$ cat src/rtl/blockhammer_pkg.sv
// Shared BlockHammer widths and the row-history entry type.
// Row/core widths must agree with bloom_filters, which imports this package too.
package blockhammer_pkg;

    localparam int ROW_W     = 16;
    localparam int CORE_W    = 3;
    // Wide enough to hold a timer preset of T_DELAY=1024
    localparam int T_DELAY_W = 11;
    localparam int STAT_W    = 32;

    typedef struct packed {
        logic                 valid;
        logic [ROW_W-1:0]     row;
        logic [T_DELAY_W-1:0] timer;
    } rhb_entry_t;

endpackage

$ cat src/rtl/rhb_match_cam.sv
// Combinational CAM: hit when i_query_row equals the row of any valid entry.
module rhb_match_cam
    import blockhammer_pkg::*;
#(
    parameter int DEPTH = 16
) (
    input  logic [DEPTH-1:0]            i_valid,
    input  logic [DEPTH-1:0][ROW_W-1:0] i_rows,
    input  logic [ROW_W-1:0]            i_query_row,
    output logic                        o_hit
);

    logic [DEPTH-1:0] w_hit_vec;

    for (genvar gi = 0; gi < DEPTH; gi++) begin : g_cmp
        assign w_hit_vec[gi] = i_valid[gi] & (i_rows[gi] == i_query_row);
    end

    assign o_hit = |w_hit_vec;

endmodule

$ cat src/rtl/row_history_buffer.sv
// BlockHammer row history buffer: FIFO of blacklisted ACTs with countdown timers.
// Optional saturating stat counters are built when BLOCKHAMMER_RHB_STATS_EN is defined.
module row_history_buffer
    import blockhammer_pkg::*;
#(
    parameter int DEPTH   = 16,
    parameter int T_DELAY = 1024
) (
    input  logic                         clk,
    input  logic                         rst_n,
    input  logic                         act_valid,
    input  logic [ROW_W-1:0]             act_row,
    input  logic [CORE_W-1:0]            act_core,
    input  logic                         act_blacklisted,
    input  logic                         query_valid,
    input  logic [ROW_W-1:0]             query_row,
    input  logic                         query_blacklisted,
    output logic                         query_safe,
    output logic [$clog2(DEPTH+1)-1:0]   hb_count,
    output logic                         hb_full,
    output logic                         hb_overflow,
    output logic [STAT_W-1:0]            stat_blocked,
    output logic [STAT_W-1:0]            stat_inserted
);

    localparam int PTR_W = $clog2(DEPTH);
    localparam int CNT_W = $clog2(DEPTH+1);

    rhb_entry_t [DEPTH-1:0] r_entries;
    logic [PTR_W-1:0]       r_head;
    logic [PTR_W-1:0]       r_tail;
    logic [CNT_W-1:0]       r_count;
    logic                   r_overflow;

    logic                        w_req;
    logic                        w_pop;
    logic                        w_not_full;
    logic                        w_ins;
    logic                        w_drop;
    logic                        w_bypass;
    logic                        w_cam_hit;
    logic                        w_match;
    logic                        w_full;
    logic                        w_safe;
    logic [DEPTH-1:0]            w_valid_vec;
    logic [DEPTH-1:0][ROW_W-1:0] w_rows;

    assign w_req      = act_valid & act_blacklisted;
    // Uniform delay keeps entries age-ordered, so only the head can expire
    assign w_pop      = r_entries[r_head].valid & (r_entries[r_head].timer == T_DELAY_W'(1));
    assign w_not_full = r_count < CNT_W'(DEPTH);
    assign w_ins      = w_req & (w_not_full | w_pop);
    assign w_drop     = w_req & ~w_not_full & ~w_pop;

    always_comb begin
        w_valid_vec = '0;
        w_rows      = '0;
        for (int i = 0; i < DEPTH; i++) begin
            w_valid_vec[i] = r_entries[i].valid;
            w_rows[i]      = r_entries[i].row;
        end
    end

    rhb_match_cam #(.DEPTH(DEPTH)) u_cam (
        .i_valid     (w_valid_vec),
        .i_rows      (w_rows),
        .i_query_row (query_row),
        .o_hit       (w_cam_hit)
    );

    // Same-cycle ACT to the queried row must already count as recent
    assign w_bypass = w_req & (act_row == query_row);
    assign w_match  = w_cam_hit | w_bypass;
    assign w_full   = (r_count == CNT_W'(DEPTH)) & ~w_pop;
    assign w_safe   = ~rst_n | ~(query_blacklisted & (w_match | w_full));

    // Insert is applied after pop so a full-buffer swap reuses the head slot
    always_ff @(posedge clk or negedge rst_n) begin
        if (!rst_n) begin
            r_entries <= '0;
        end else begin
            for (int i = 0; i < DEPTH; i++) begin
                if (r_entries[i].valid)
                    r_entries[i].timer <= r_entries[i].timer - T_DELAY_W'(1);
                if (w_pop && (r_head == PTR_W'(i)))
                    r_entries[i].valid <= 1'b0;
                if (w_ins && (r_tail == PTR_W'(i)))
                    r_entries[i] <= '{valid: 1'b1, row: act_row, timer: T_DELAY_W'(T_DELAY)};
            end
        end
    end

    always_ff @(posedge clk or negedge rst_n) begin
        if (!rst_n) begin
            r_head     <= '0;
            r_tail     <= '0;
            r_count    <= '0;
            r_overflow <= 1'b0;
        end else begin
            if (w_pop)
                r_head <= r_head + PTR_W'(1);
            if (w_ins)
                r_tail <= r_tail + PTR_W'(1);
            r_count <= r_count + CNT_W'(w_ins) - CNT_W'(w_pop);
            if (w_drop)
                r_overflow <= 1'b1;
        end
    end

    assign query_safe  = w_safe;
    assign hb_count    = r_count;
    assign hb_full     = w_full;
    assign hb_overflow = r_overflow;

`ifdef BLOCKHAMMER_RHB_STATS_EN
    logic [STAT_W-1:0] r_stat_blocked;
    logic [STAT_W-1:0] r_stat_inserted;

    always_ff @(posedge clk or negedge rst_n) begin
        if (!rst_n) begin
            r_stat_blocked  <= '0;
            r_stat_inserted <= '0;
        end else begin
            if (query_valid && !w_safe && (r_stat_blocked != '1))
                r_stat_blocked <= r_stat_blocked + STAT_W'(1);
            if (w_ins && (r_stat_inserted != '1))
                r_stat_inserted <= r_stat_inserted + STAT_W'(1);
        end
    end

    assign stat_blocked  = r_stat_blocked;
    assign stat_inserted = r_stat_inserted;

    // act_core is carried for future per-core accounting only
    logic w_unused;
    assign w_unused = ^act_core;
`else
    assign stat_blocked  = '0;
    assign stat_inserted = '0;

    logic w_unused;
    assign w_unused = ^{act_core, query_valid};
`endif

endmodule

$ cat config.mk
export PLATFORM = ihp-sg13g2
export DESIGN_NAME = row_history_buffer
export DESIGN_NICKNAME = d
export VERILOG_FILES = /design/src/rtl/blockhammer_pkg.sv /design/src/rtl/rhb_match_cam.sv /design/src/rtl/row_history_buffer.sv
export SDC_FILE = /design/constraint.sdc
export NUM_CORES = 1
export LEC_CHECK = 0
export BUFFER_PORTS_ARGS = -buffer_cell sg13g2_buf_2
export CAP_MARGIN = 0
export CORE_MARGIN = 25
export CORE_UTILIZATION = 40
export CTS_CLUSTER_SIZE = 7
export DETAILED_ROUTE_END_ITERATION = 10
export PLACE_DENSITY_LB_ADDON = 0.15
export SYNTH_ARGS = -nofsm -noshare
export SYNTH_HDL_FRONTEND = slang
export SYNTH_SLANG_ARGS = --single-unit
$ cat constraint.sdc
create_clock -name clk -period 3.6 [get_ports clk]
set_input_delay 0.18 -clock clk [delete_from_list [all_inputs] [get_ports clk]]
set_output_delay 0.18 -clock clk [all_outputs]
set_load 0.01 [all_outputs]
# After elaboration in Yosys (flattened, before gate mapping)
# Cells that the tools add are included.
# op_classes
n_addsub	20
n_lt_le_gt_ge	2
n_eq_ne	49
mux	50
bitwise_logic	32
n_reduce_logical	67
# ops
cell	n
$mux W28	17
$eq A16 B16 Y1	17
$mux W11	16
$sub A11 B1 Y11 const B	16
$bmux W28 S4	1
$eq A4 B4 Y1 const B	16
$reduce_bool A2 Y1	32
$eq A4 B3 Y1 const B	8
$logic_and A1 B1 Y1	32
$and A1 B1 Y1	24
$eq A4 B2 Y1 const B	4
$mux W1	16
$reduce_or A16 Y1	1
$eq A11 B1 Y1 const B	1
$add A4 B1 Y4 const B	2
$eq A4 B1 Y1 const B	2
$logic_not A4 Y1	2
$add A5 B1 Y5	1
$eq A5 B5 Y1 const B	1
$lt A4 B5 Y1 const B	1
$lt A5 B5 Y1 const B	1
$sub A5 B1 Y5	1
$not A1 Y1	4
$or A1 B1 Y1	4
# word_totals
regBits	462
in_bits	41
out_inout_bits	72
elab_cells	272

# Logic depth before layout (Yosys ltp)
# Gate-level depths: netlist of the first run.
# logic_depth
ltp_word	10
mapped_depth	15

# Cells and area by module
# From an unflattened synthesis of the first run, not the netlist that was laid out.
# unflattened
hier_cells	2145
area_unflattened_um2	44379.9
# by_module_without_submodules
mod	instances	cells_per_inst	area_per_inst_um2	seq_area_each_um2
row_history_buffer	1	1756	38465.0	22632.8
rhb_match_cam	1	389	5914.9	0.0

# Least setup slack after synthesis of the first run
# Ideal clock, no wire load.
# synth_timing
kind	reg-to-reg
start	register r_entries[202] in the netlist's numbering
end	register r_entries[382] in the netlist's numbering
setup_ps	122
t_arrival_ps	1665
setup_slack_ps	1813
stages_incl_launch_ff	14
path_buffers	5
period_less_slack_ps	1787
path_cell_list	dfrbpq_1 > buf_8 > nor4_2 > nand4_1 > a22oi_1 > nand4_1 > nor4_2 > buf_8 > nor2_2 > buf_16 > nor4_2 > buf_8 > buf_8 > mux2_1
# synth_between
elab_chain_cells	7
# synth_lines
element	line	text
start: declaration	row_history_buffer.sv:29	rhb_entry_t [DEPTH-1:0] r_entries;
start signal: indexed assignment	row_history_buffer.sv:88	r_entries[i] <= '{valid: 1'b1, row: act_row, timer: T_DELAY_W'(T_DELAY)};
$bmux W28 S4	row_history_buffer.sv:50	assign w_pop = r_entries[r_head].valid & (r_entries[r_head].timer == T_DELAY_W'(1));
$mux W28 (implied by the code)	row_history_buffer.sv:50	
$eq A11 B1 Y1	row_history_buffer.sv:50	
$and A1 B1 Y1	row_history_buffer.sv:50	
$or A1 B1 Y1	row_history_buffer.sv:52	assign w_ins = w_req & (w_not_full | w_pop);
$and A1 B1 Y1	row_history_buffer.sv:52	
$logic_and A1 B1 Y1	row_history_buffer.sv:87	if (w_ins && (r_tail == PTR_W'(i)))
# Every way passes these cells. The select of a mux whose other input is x is not followed.
# A chain may end at the register's enable or synchronous reset.

# Worst setup path in the final report of the first run
# layout_timing
start	register r_head[1]
end	register r_entries[444] in the netlist's numbering
# layout_between
elab_chain_cells	7
# layout_lines
element	line	text
start: declaration	row_history_buffer.sv:30	logic [PTR_W-1:0] r_head;
start signal: assignment	row_history_buffer.sv:101	r_head <= r_head + PTR_W'(1);
$bmux W28 S4 (*)	row_history_buffer.sv:50	
$mux W28 (implied by the code) (*)	row_history_buffer.sv:50	
$eq A11 B1 Y1	row_history_buffer.sv:50	
$and A1 B1 Y1 (*)	row_history_buffer.sv:50	
$or A1 B1 Y1 (*)	row_history_buffer.sv:52	
$and A1 B1 Y1 (*)	row_history_buffer.sv:52	
$logic_and A1 B1 Y1 (*)	row_history_buffer.sv:87	
# Mark *: on every way between the ends. The rest lies on a longest branch, timed or not. The select of a mux whose other input is x is not followed.

==> flow_metrics.py, run 1 <==
metrics = {
    "timing": {
        "tightest_slew_ns": 0.546,
        "drv_fanout": 1,
        "fin_setup_tns_ns": 0,
        "fin_crit_ns": 2.93,
        "final_hold_viol_count": 0,
        "clock.fmax_ghz": 0.341,
        "rsz0062_at_grt": "false",
        "period_share": 0.814,
        "relSlewSlack": 0.782,
        "skew_ns": 0.0334,
        "drv_slew": 0,
        "setup_viol": 0,
    },
    "floorplan": {
        "std_cell_rows": 86,
        "start_util": 0.407,
        "ios": 113,
        "core_area_mm2": 0.107,
        "tapCellCount": 0,
        "die_h_um": 380,
        "die_w_um": 380,
        "dieArea_mm2": 0.144,
    },
    "cells_and_area": {
        "antenna_cells": 0,
        "area_growth_syn_to_layout_pct": 9.13,
        "final_area_mm2": 0.0476,
        "layout.nets": 2340,
        "drive_above_1_share": 0.103,
    },
    "setup_path": {
        "timing.rr.end": "r_entries[444]$_DFFE_PN0P_",
        "endpoint_kind": "flop",
        "r2r_cells": 11,
        "critPathArrivalTime_ns": 3.15,
        "critPathRequiredTime_ns": 3.82,
        "critical_path_class": "flop to flop",
        "path_max_fanout": 8,
        "r2r_start": "r_head[1]$_DFFE_PN0P_",
        "ff2ff_setup_slack_ns": 0.67,
        "worstSetupStartpointType": "flop",
    },
    "detailed_routing": {
        "num_vias": 15200,
        "ant_nets": 0,
        "dr.pass1.iters": 4,
        "detail_route.vias_per_cell": 6.56,
        "wl_um": 89500,
        "avgRoutedWirePerCell_um": 38.7,
        "drc_errors": 0,
        "drt_iter0_drc": 623,
    },
    "placement": {
        "dp_hpwl_um": 67300,
        "numPortBuffers": 44,
        "gp_congestion": 0.515,
        "dpl_cell_area_mm2": 0.0431,
    },
    "synth": {
        "synth_area_mm2": 0.0436,
        "synth_seq_cells": 462,
        "synthTopCellsByArea": "dfrbpq_1 52%, xnor2_1 11%, mux2_1 11%",
        "yosys.area.top_type_share": 0.519,
        "yosysWarningCount": 1,
        "syn_inst": 2154,
        "yosysTopAreaCell": "dfrbpq_1",
        "ys_seq_area_frac": 0.519,
        "ys_types": 38,
        "postSynthAreaPerCell_um2": 20.2,
    },
    "power_and_ir_drop": {
        "ir_worst_vdd_mv": 7.31,
        "power_density_mw_per_mm2": 278,
        "p_leak_nw": 4050,
    },
    "outcome": {
        "status": "finished with violations",
        "violations": "max-fanout violations",
    },
    "grt": {
        "grt-ovfl-total": 0,
        "antenna_found_initial": 0,
        "grt_pass1_vias": 16600,
        "grt_usage": 0.0809,
        "grt_max_degree": 17,
        "grt_pass1_wl_um": 131000,
    },
    "clock_tree": {
        "cts_max_level": 4,
        "cts_tree": "done",
        "cts_buffers": 83,
        "cts_resized": 0,
        "cts_setup_buffers": 0,
        "clockRootBuffer": "buf_16",
        "clk_latency_ns": 0.35,
        "clock-sinks": 462,
        "clk_path_buf_depth": 3,
        "clkTransAtPathRegs_ns": 0.02,
    },
    "flow_run": {
        "cap_violations": 0,
    },
    "hold_path": {
        "min_path_type": "primary input to async pin",
    },
}
-- placed cells by master, fill, tap and decap left out, types with 8 or more instances in the layout --
master,n
o21ai_1,37
nor2b_1,61
buf_1,215
nand2_1,44
xor2_1,57
and2_1,15
a21oi_1,38
buf_2,65
nor2_1,133
nor3_1,49
inv_1,9
mux2_1,256
buf_16,97
xnor2_1,333
a21oi_2,14
a21o_1,18
nor4_2,11
nand4_1,72
nand3_1,58
nor4_1,47
nor3_2,13
dfrbpq_1,462
mux4_1,8
nor2_2,27
nand2b_1,63
tielo,64
-- registers in the layout, indices dropped and copies added, names as in the netlist --
signal and flops:
r_entries 448, hb_count 5, r_head 4, r_tail 4
hb_overflow 1
-- synth_stat cells (all sizes together) --
| cell type | n |
|---|---|
| buf | 290 |
| a22oi | 4 |
| nor2 | 160 |
| nand2 | 45 |
| or3 | 6 |
| nor3 | 62 |
| nor2b | 62 |
| a21oi | 52 |
| nand4 | 72 |
| mux2 | 256 |
| or2 | 6 |
| nor4 | 58 |
| o21ai | 37 |
| mux4 | 8 |
| a21o | 18 |
| nand3b | 6 |
| dfrbpq | 462 |
| and3 | 2 |
| tielo | 1 |
| inv | 10 |
| and2 | 15 |
| a221oi | 7 |
| nand2b | 67 |
| xor2 | 57 |
| xnor2 | 333 |
| nand3 | 58 |
-- layout make-up --
| class | count | area (um^2) |
|---|---|---|
| inverters | 10 | 56.2 |
| repair buffers | 287 | 2270 |
| tie cells | 64 | 464 |
| clock buffers | 97 | 4400 |
| flip-flops and latches | 462 | 22600 |
| multi-input cells | 1391 | 17700 |
| fillers | 6092 | 59500 |
-- logic make-up after synthesis --
logic type | Yosys count | share of synthesized area
multiplexers | 264 | 0.114
AO/OA/AOI/OAI | 118 | 0.0288
flip-flops | 462 | 0.519
XOR/XNOR | 390 | 0.130
other | 1 | 0.000167
AND/OR/NAND/NOR | 619 | 0.135
buffers and inverters | 300 | 0.0734
-- repair_timing --
action	in CTS	in global routing
hold endpoints to repair	0	3
hold buffers	0	3
endpoints found under the setup margin	0	0
-- metal layers --
layer | routed length, um | track usage | share of wire | up-vias
Metal5 | 0 | 0 | 0 | -
Metal4 | 433 | 0 | 0.0048 | 0
Metal2 | 46500 | 0.189 | 0.52 | 7284
Metal1 | - | - | - | 7771
Metal3 | 42600 | 0.139 | 0.48 | 99
-- stage by stage --
step / setup WS [ns] / util / power (mW) / cells / hold WS [ns]
6_report: 0.671 / 0.444 / 13.2 / 2311 / 0.0956
5_1_grt: 0.442 / 0.444 / 13.5 / 2311 / 0.000749
4_1_cts: 0.598 / 0.444 / 13.2 / 2308 / 0.0185
3_5_place_dp: 0.601 / 0.403 / 7.61 / 2211 / 0.284
3_3_place_gp: 0.664 / 0.403 / 7.60 / 2211 / 0.290
2_1_floorplan: 1.81 / - / 7.41 / 2217 / 0.277
-- critical path, stage by stage, from the launching register on --
cell and delay [ns]:
dfrbpq_1 0.24, buf_1 0.21, nor2b_1 0.14, nand4_1 0.25, nand4_1 0.12, nand4_1 0.15
nor4_2 0.34, nand2b_2 0.22, buf_1 0.20, nand4_1 0.51, buf_2 0.26, mux2_1 0.17
-- power breakdown --
group | switching [mW] | internal (mW) | total [mW]
sequential | 0.103 | 6.93 | 7.03
combinational | 0.326 | 0.205 | 0.532
clock | 1.74 | 3.90 | 5.65
total | 2.17 | 11.0 | 13.2
-- how the worst max path moves through the flow --
stage | from | endpoint | slack [ns] | cells past startpoint
CTS | r_head[1]$_DFFE_PN0P_ | r_entries[444]$_DFFE_PN0P_ | 0.60 | 11
finish | r_head[1]$_DFFE_PN0P_ | r_entries[444]$_DFFE_PN0P_ | 0.67 | 11
global route | r_head[1]$_DFFE_PN0P_ | r_entries[444]$_DFFE_PN0P_ | 0.44 | 11
detailed placement | r_head[1]$_DFFE_PN0P_ | r_entries[434]$_DFFE_PN0P_ | 0.60 | 11
global placement | r_head[1]$_DFFE_PN0P_ | r_entries[446]$_DFFE_PN0P_ | 0.66 | 11
floorplan | r_entries[202]$_DFFE_PN0P_ | r_entries[382]$_DFFE_PN0P_ | 1.81 | 13
Note: power is estimated with default switching activity, not from simulation.
==> inputs of run 2 (changes only) <==
clock period = 2.6 ns   (was 3.6 ns; I/O delays follow)
==> run 2 against run 1 <==
- the flow still finishes with violations (max-fanout violations)
- cell count up 1.9%
- non-clock buffer count is 45 higher
- design area is 1.9% higher
- total power grew 39%
- combinational power up 42%
- clock skew down 0.012 ns
- register-to-register slack lost 0.47 ns
- flip-flop and latch count stayed put
- setup slack got worse by 0.47 ns
- clock power increased by 39%
- critical path type unchanged
- critical endpoint is now r_entries[179]$_DFFE_PN0P_
- highest routed layer unchanged
==> flow_metrics.py, run 2 (synthesis results as in run 1) <==
metrics = {
    "floorplan": {
        "std_cell_rows": 86,
        "die_w_um": 380,
        "core_area_mm2": 0.107,
        "ios": 113,
        "die_h_um": 380,
        "tapCellCount": 0,
        "dieArea_mm2": 0.144,
        "start_util": 0.407,
    },
    "timing": {
        "relSlewSlack": 0.790,
        "drv_fanout": 1,
        "skew_ns": 0.0214,
        "rsz0062_at_grt": "false",
        "tightest_slew_ns": 0.527,
        "drv_slew": 0,
        "period_share": 0.923,
        "layout_setup_ws_ns": 0.200,
        "final_hold_viol_count": 0,
        "fin_setup_tns_ns": 0,
        "holdWs_ns": 0.0822,
        "fin_crit_ns": 2.40,
        "setup_viol": 0,
        "clock.fmax_ghz": 0.417,
    },
    "outcome": {
        "status": "finished with violations",
        "violations": "max-fanout violations",
    },
    "detailed_routing": {
        "wl_um": 90900,
        "dr.pass1.iters": 4,
        "drc_errors": 0,
        "avgRoutedWirePerCell_um": 38.6,
        "detail_route.vias_per_cell": 6.48,
        "drt_iter0_drc": 580,
        "num_vias": 15300,
        "ant_nets": 0,
    },
    "placement": {
        "dp_hpwl_um": 68500,
        "numPortBuffers": 44,
        "gp_congestion": 0.517,
        "pre_cts_ws_ns": 0.0289,
    },
    "cells_and_area": {
        "largest_register": "r_entries",
        "area_growth_syn_to_layout_pct": 11.2,
        "nFillCells": 6065,
        "largest_reg_flops": 448,
        "drive_above_1_share": 0.125,
        "final_cell_mix": "462 x dfrbpq_1, 333 x xnor2_1, 256 x mux2_1, 202 x buf_1, 133 x nor2_1",
        "layout.nets": 2385,
        "antenna_cells": 0,
        "layout_commonest_cell": "dfrbpq_1",
        "fin_util": 0.453,
    },
    "clock_tree": {
        "cts_tree": "done",
        "clk_path_buf_depth": 3,
        "clkTransAtPathRegs_ns": 0.02,
        "clock-sinks": 462,
        "cts_max_level": 4,
        "cts_buffers": 83,
        "clockRootBuffer": "buf_16",
        "clk_latency_ns": 0.35,
    },
    "setup_path": {
        "endpoint_kind": "flop",
        "critical_path_class": "flop to flop",
        "r2r_start": "r_head[1]$_DFFE_PN0P_",
        "max_stage_delay_ns": 0.42,
        "ff2ff_setup_slack_ns": 0.20,
        "crit_slowest_cell": "nand3_1",
        "r2r_cells": 12,
        "worstSetupStartpointType": "flop",
        "crit_chain": "buf_2 -> nor2b_1 -> a221oi_1 -> o21ai_1 -> o21ai_1 -> nor4_2 -> buf_8 -> nand2b_2 -> buf_2 -> nand3_1 -> buf_8 -> mux2_1",
        "critPathArrivalTime_ns": 2.62,
        "critPathRequiredTime_ns": 2.82,
        "timing.rr.end": "r_entries[179]$_DFFE_PN0P_",
        "path_max_fanout": 8,
    },
    "power_and_ir_drop": {
        "p_leak_nw": 4010,
        "finalPower_mw": 18.3,
        "power_density_mw_per_mm2": 378,
        "ir_worst_vdd_mv": 5.43,
    },
    "hold_path": {
        "min_path_type": "primary input to flop",
        "min_from": "act_row[11]",
        "hold_depth": 2,
        "hold_end": "r_entries[50]$_DFFE_PN0P_",
    },
    "flow_run": {
        "cap_violations": 0,
    },
    "grt": {
        "grt_pass1_wl_um": 133000,
        "grt_pass1_vias": 16900,
        "grt-ovfl-total": 0,
        "grt_usage": 0.0821,
        "grt_max_degree": 17,
        "antenna_found_initial": 0,
    },
}
[run 2: worst max-delay path, delay by kind of cell (launching register included)]
family	cells	cell delay (ns)
muxes	1	0.14
AOI/OAI and AO/OA	3	0.49
buffers and inverters	4	0.63
and+or+nand+nor	4	0.83
DFF	1	0.20
[run 2: worst max-delay path by stage]
stage,from,to,slack (ns),cells past startpoint
6_report,r_head[1]$_DFFE_PN0P_,r_entries[179]$_DFFE_PN0P_,0.20,12
5_1_grt,r_entries[199]$_DFFE_PN0P_,r_entries[180]$_DFFE_PN0P_,0.005,11
4_1_cts,r_entries[32]$_DFFE_PN0P_,r_entries[138]$_DFFE_PN0P_,0.04,11
3_5_place_dp,r_entries[32]$_DFFE_PN0P_,r_entries[411]$_DFFE_PN0P_,0.03,11
3_3_place_gp,r_entries[32]$_DFFE_PN0P_,r_entries[433]$_DFFE_PN0P_,0.04,10
2_1_floorplan,r_entries[202]$_DFFE_PN0P_,r_entries[382]$_DFFE_PN0P_,0.81,13
[run 2: power breakdown]
group | total, mW | switching (mW) | internal, mW
clock | 7.83 | 2.42 | 5.40
combinational | 0.755 | 0.458 | 0.297
sequential | 9.73 | 0.143 | 9.59
[run 2: what timing repair did]
| action | in CTS | in global routing |
|---|---|---|
| resized for setup | 0 | 2 |
| pin swaps | 0 | 1 |
| hold buffers | 4 | 2 |
| gates cloned | 0 | 0 |
| setup endpoints to repair | 8 | 27 |
| endpoints found under the hold margin | 7 | 3 |
| setup buffers | 5 | 14 |
[run 2: layout make-up]
class,instances,area [um^2],share of cell area
clock buffer,97,4400,0.0908
tie,64,464,0.00959
multi-input combinational,1391,17800,0.367
sequential,462,22600,0.467
inverter,10,56.2,0.00116
timing repair buffer,332,3130,0.0646
[run 2: per-layer routing]
metal,global-route usage,up-vias,wire [um]
Metal1,-,7861,-
Metal2,0.191,7291,47000
Metal3,0.142,115,43000
Metal4,0.000526,0,897
Metal5,0,-,0
[run 2: per-stage QoR]
| step | std cells | area (um^2) |
|---|---|---|
| after floorplan | 2217 | 44000 |
| after global placement | 2234 | 43700 |
| after detailed placement | 2234 | 43700 |
| after CTS | 2340 | 48300 |
| after global routing | 2356 | 48400 |
| final | 2356 | 48400 |
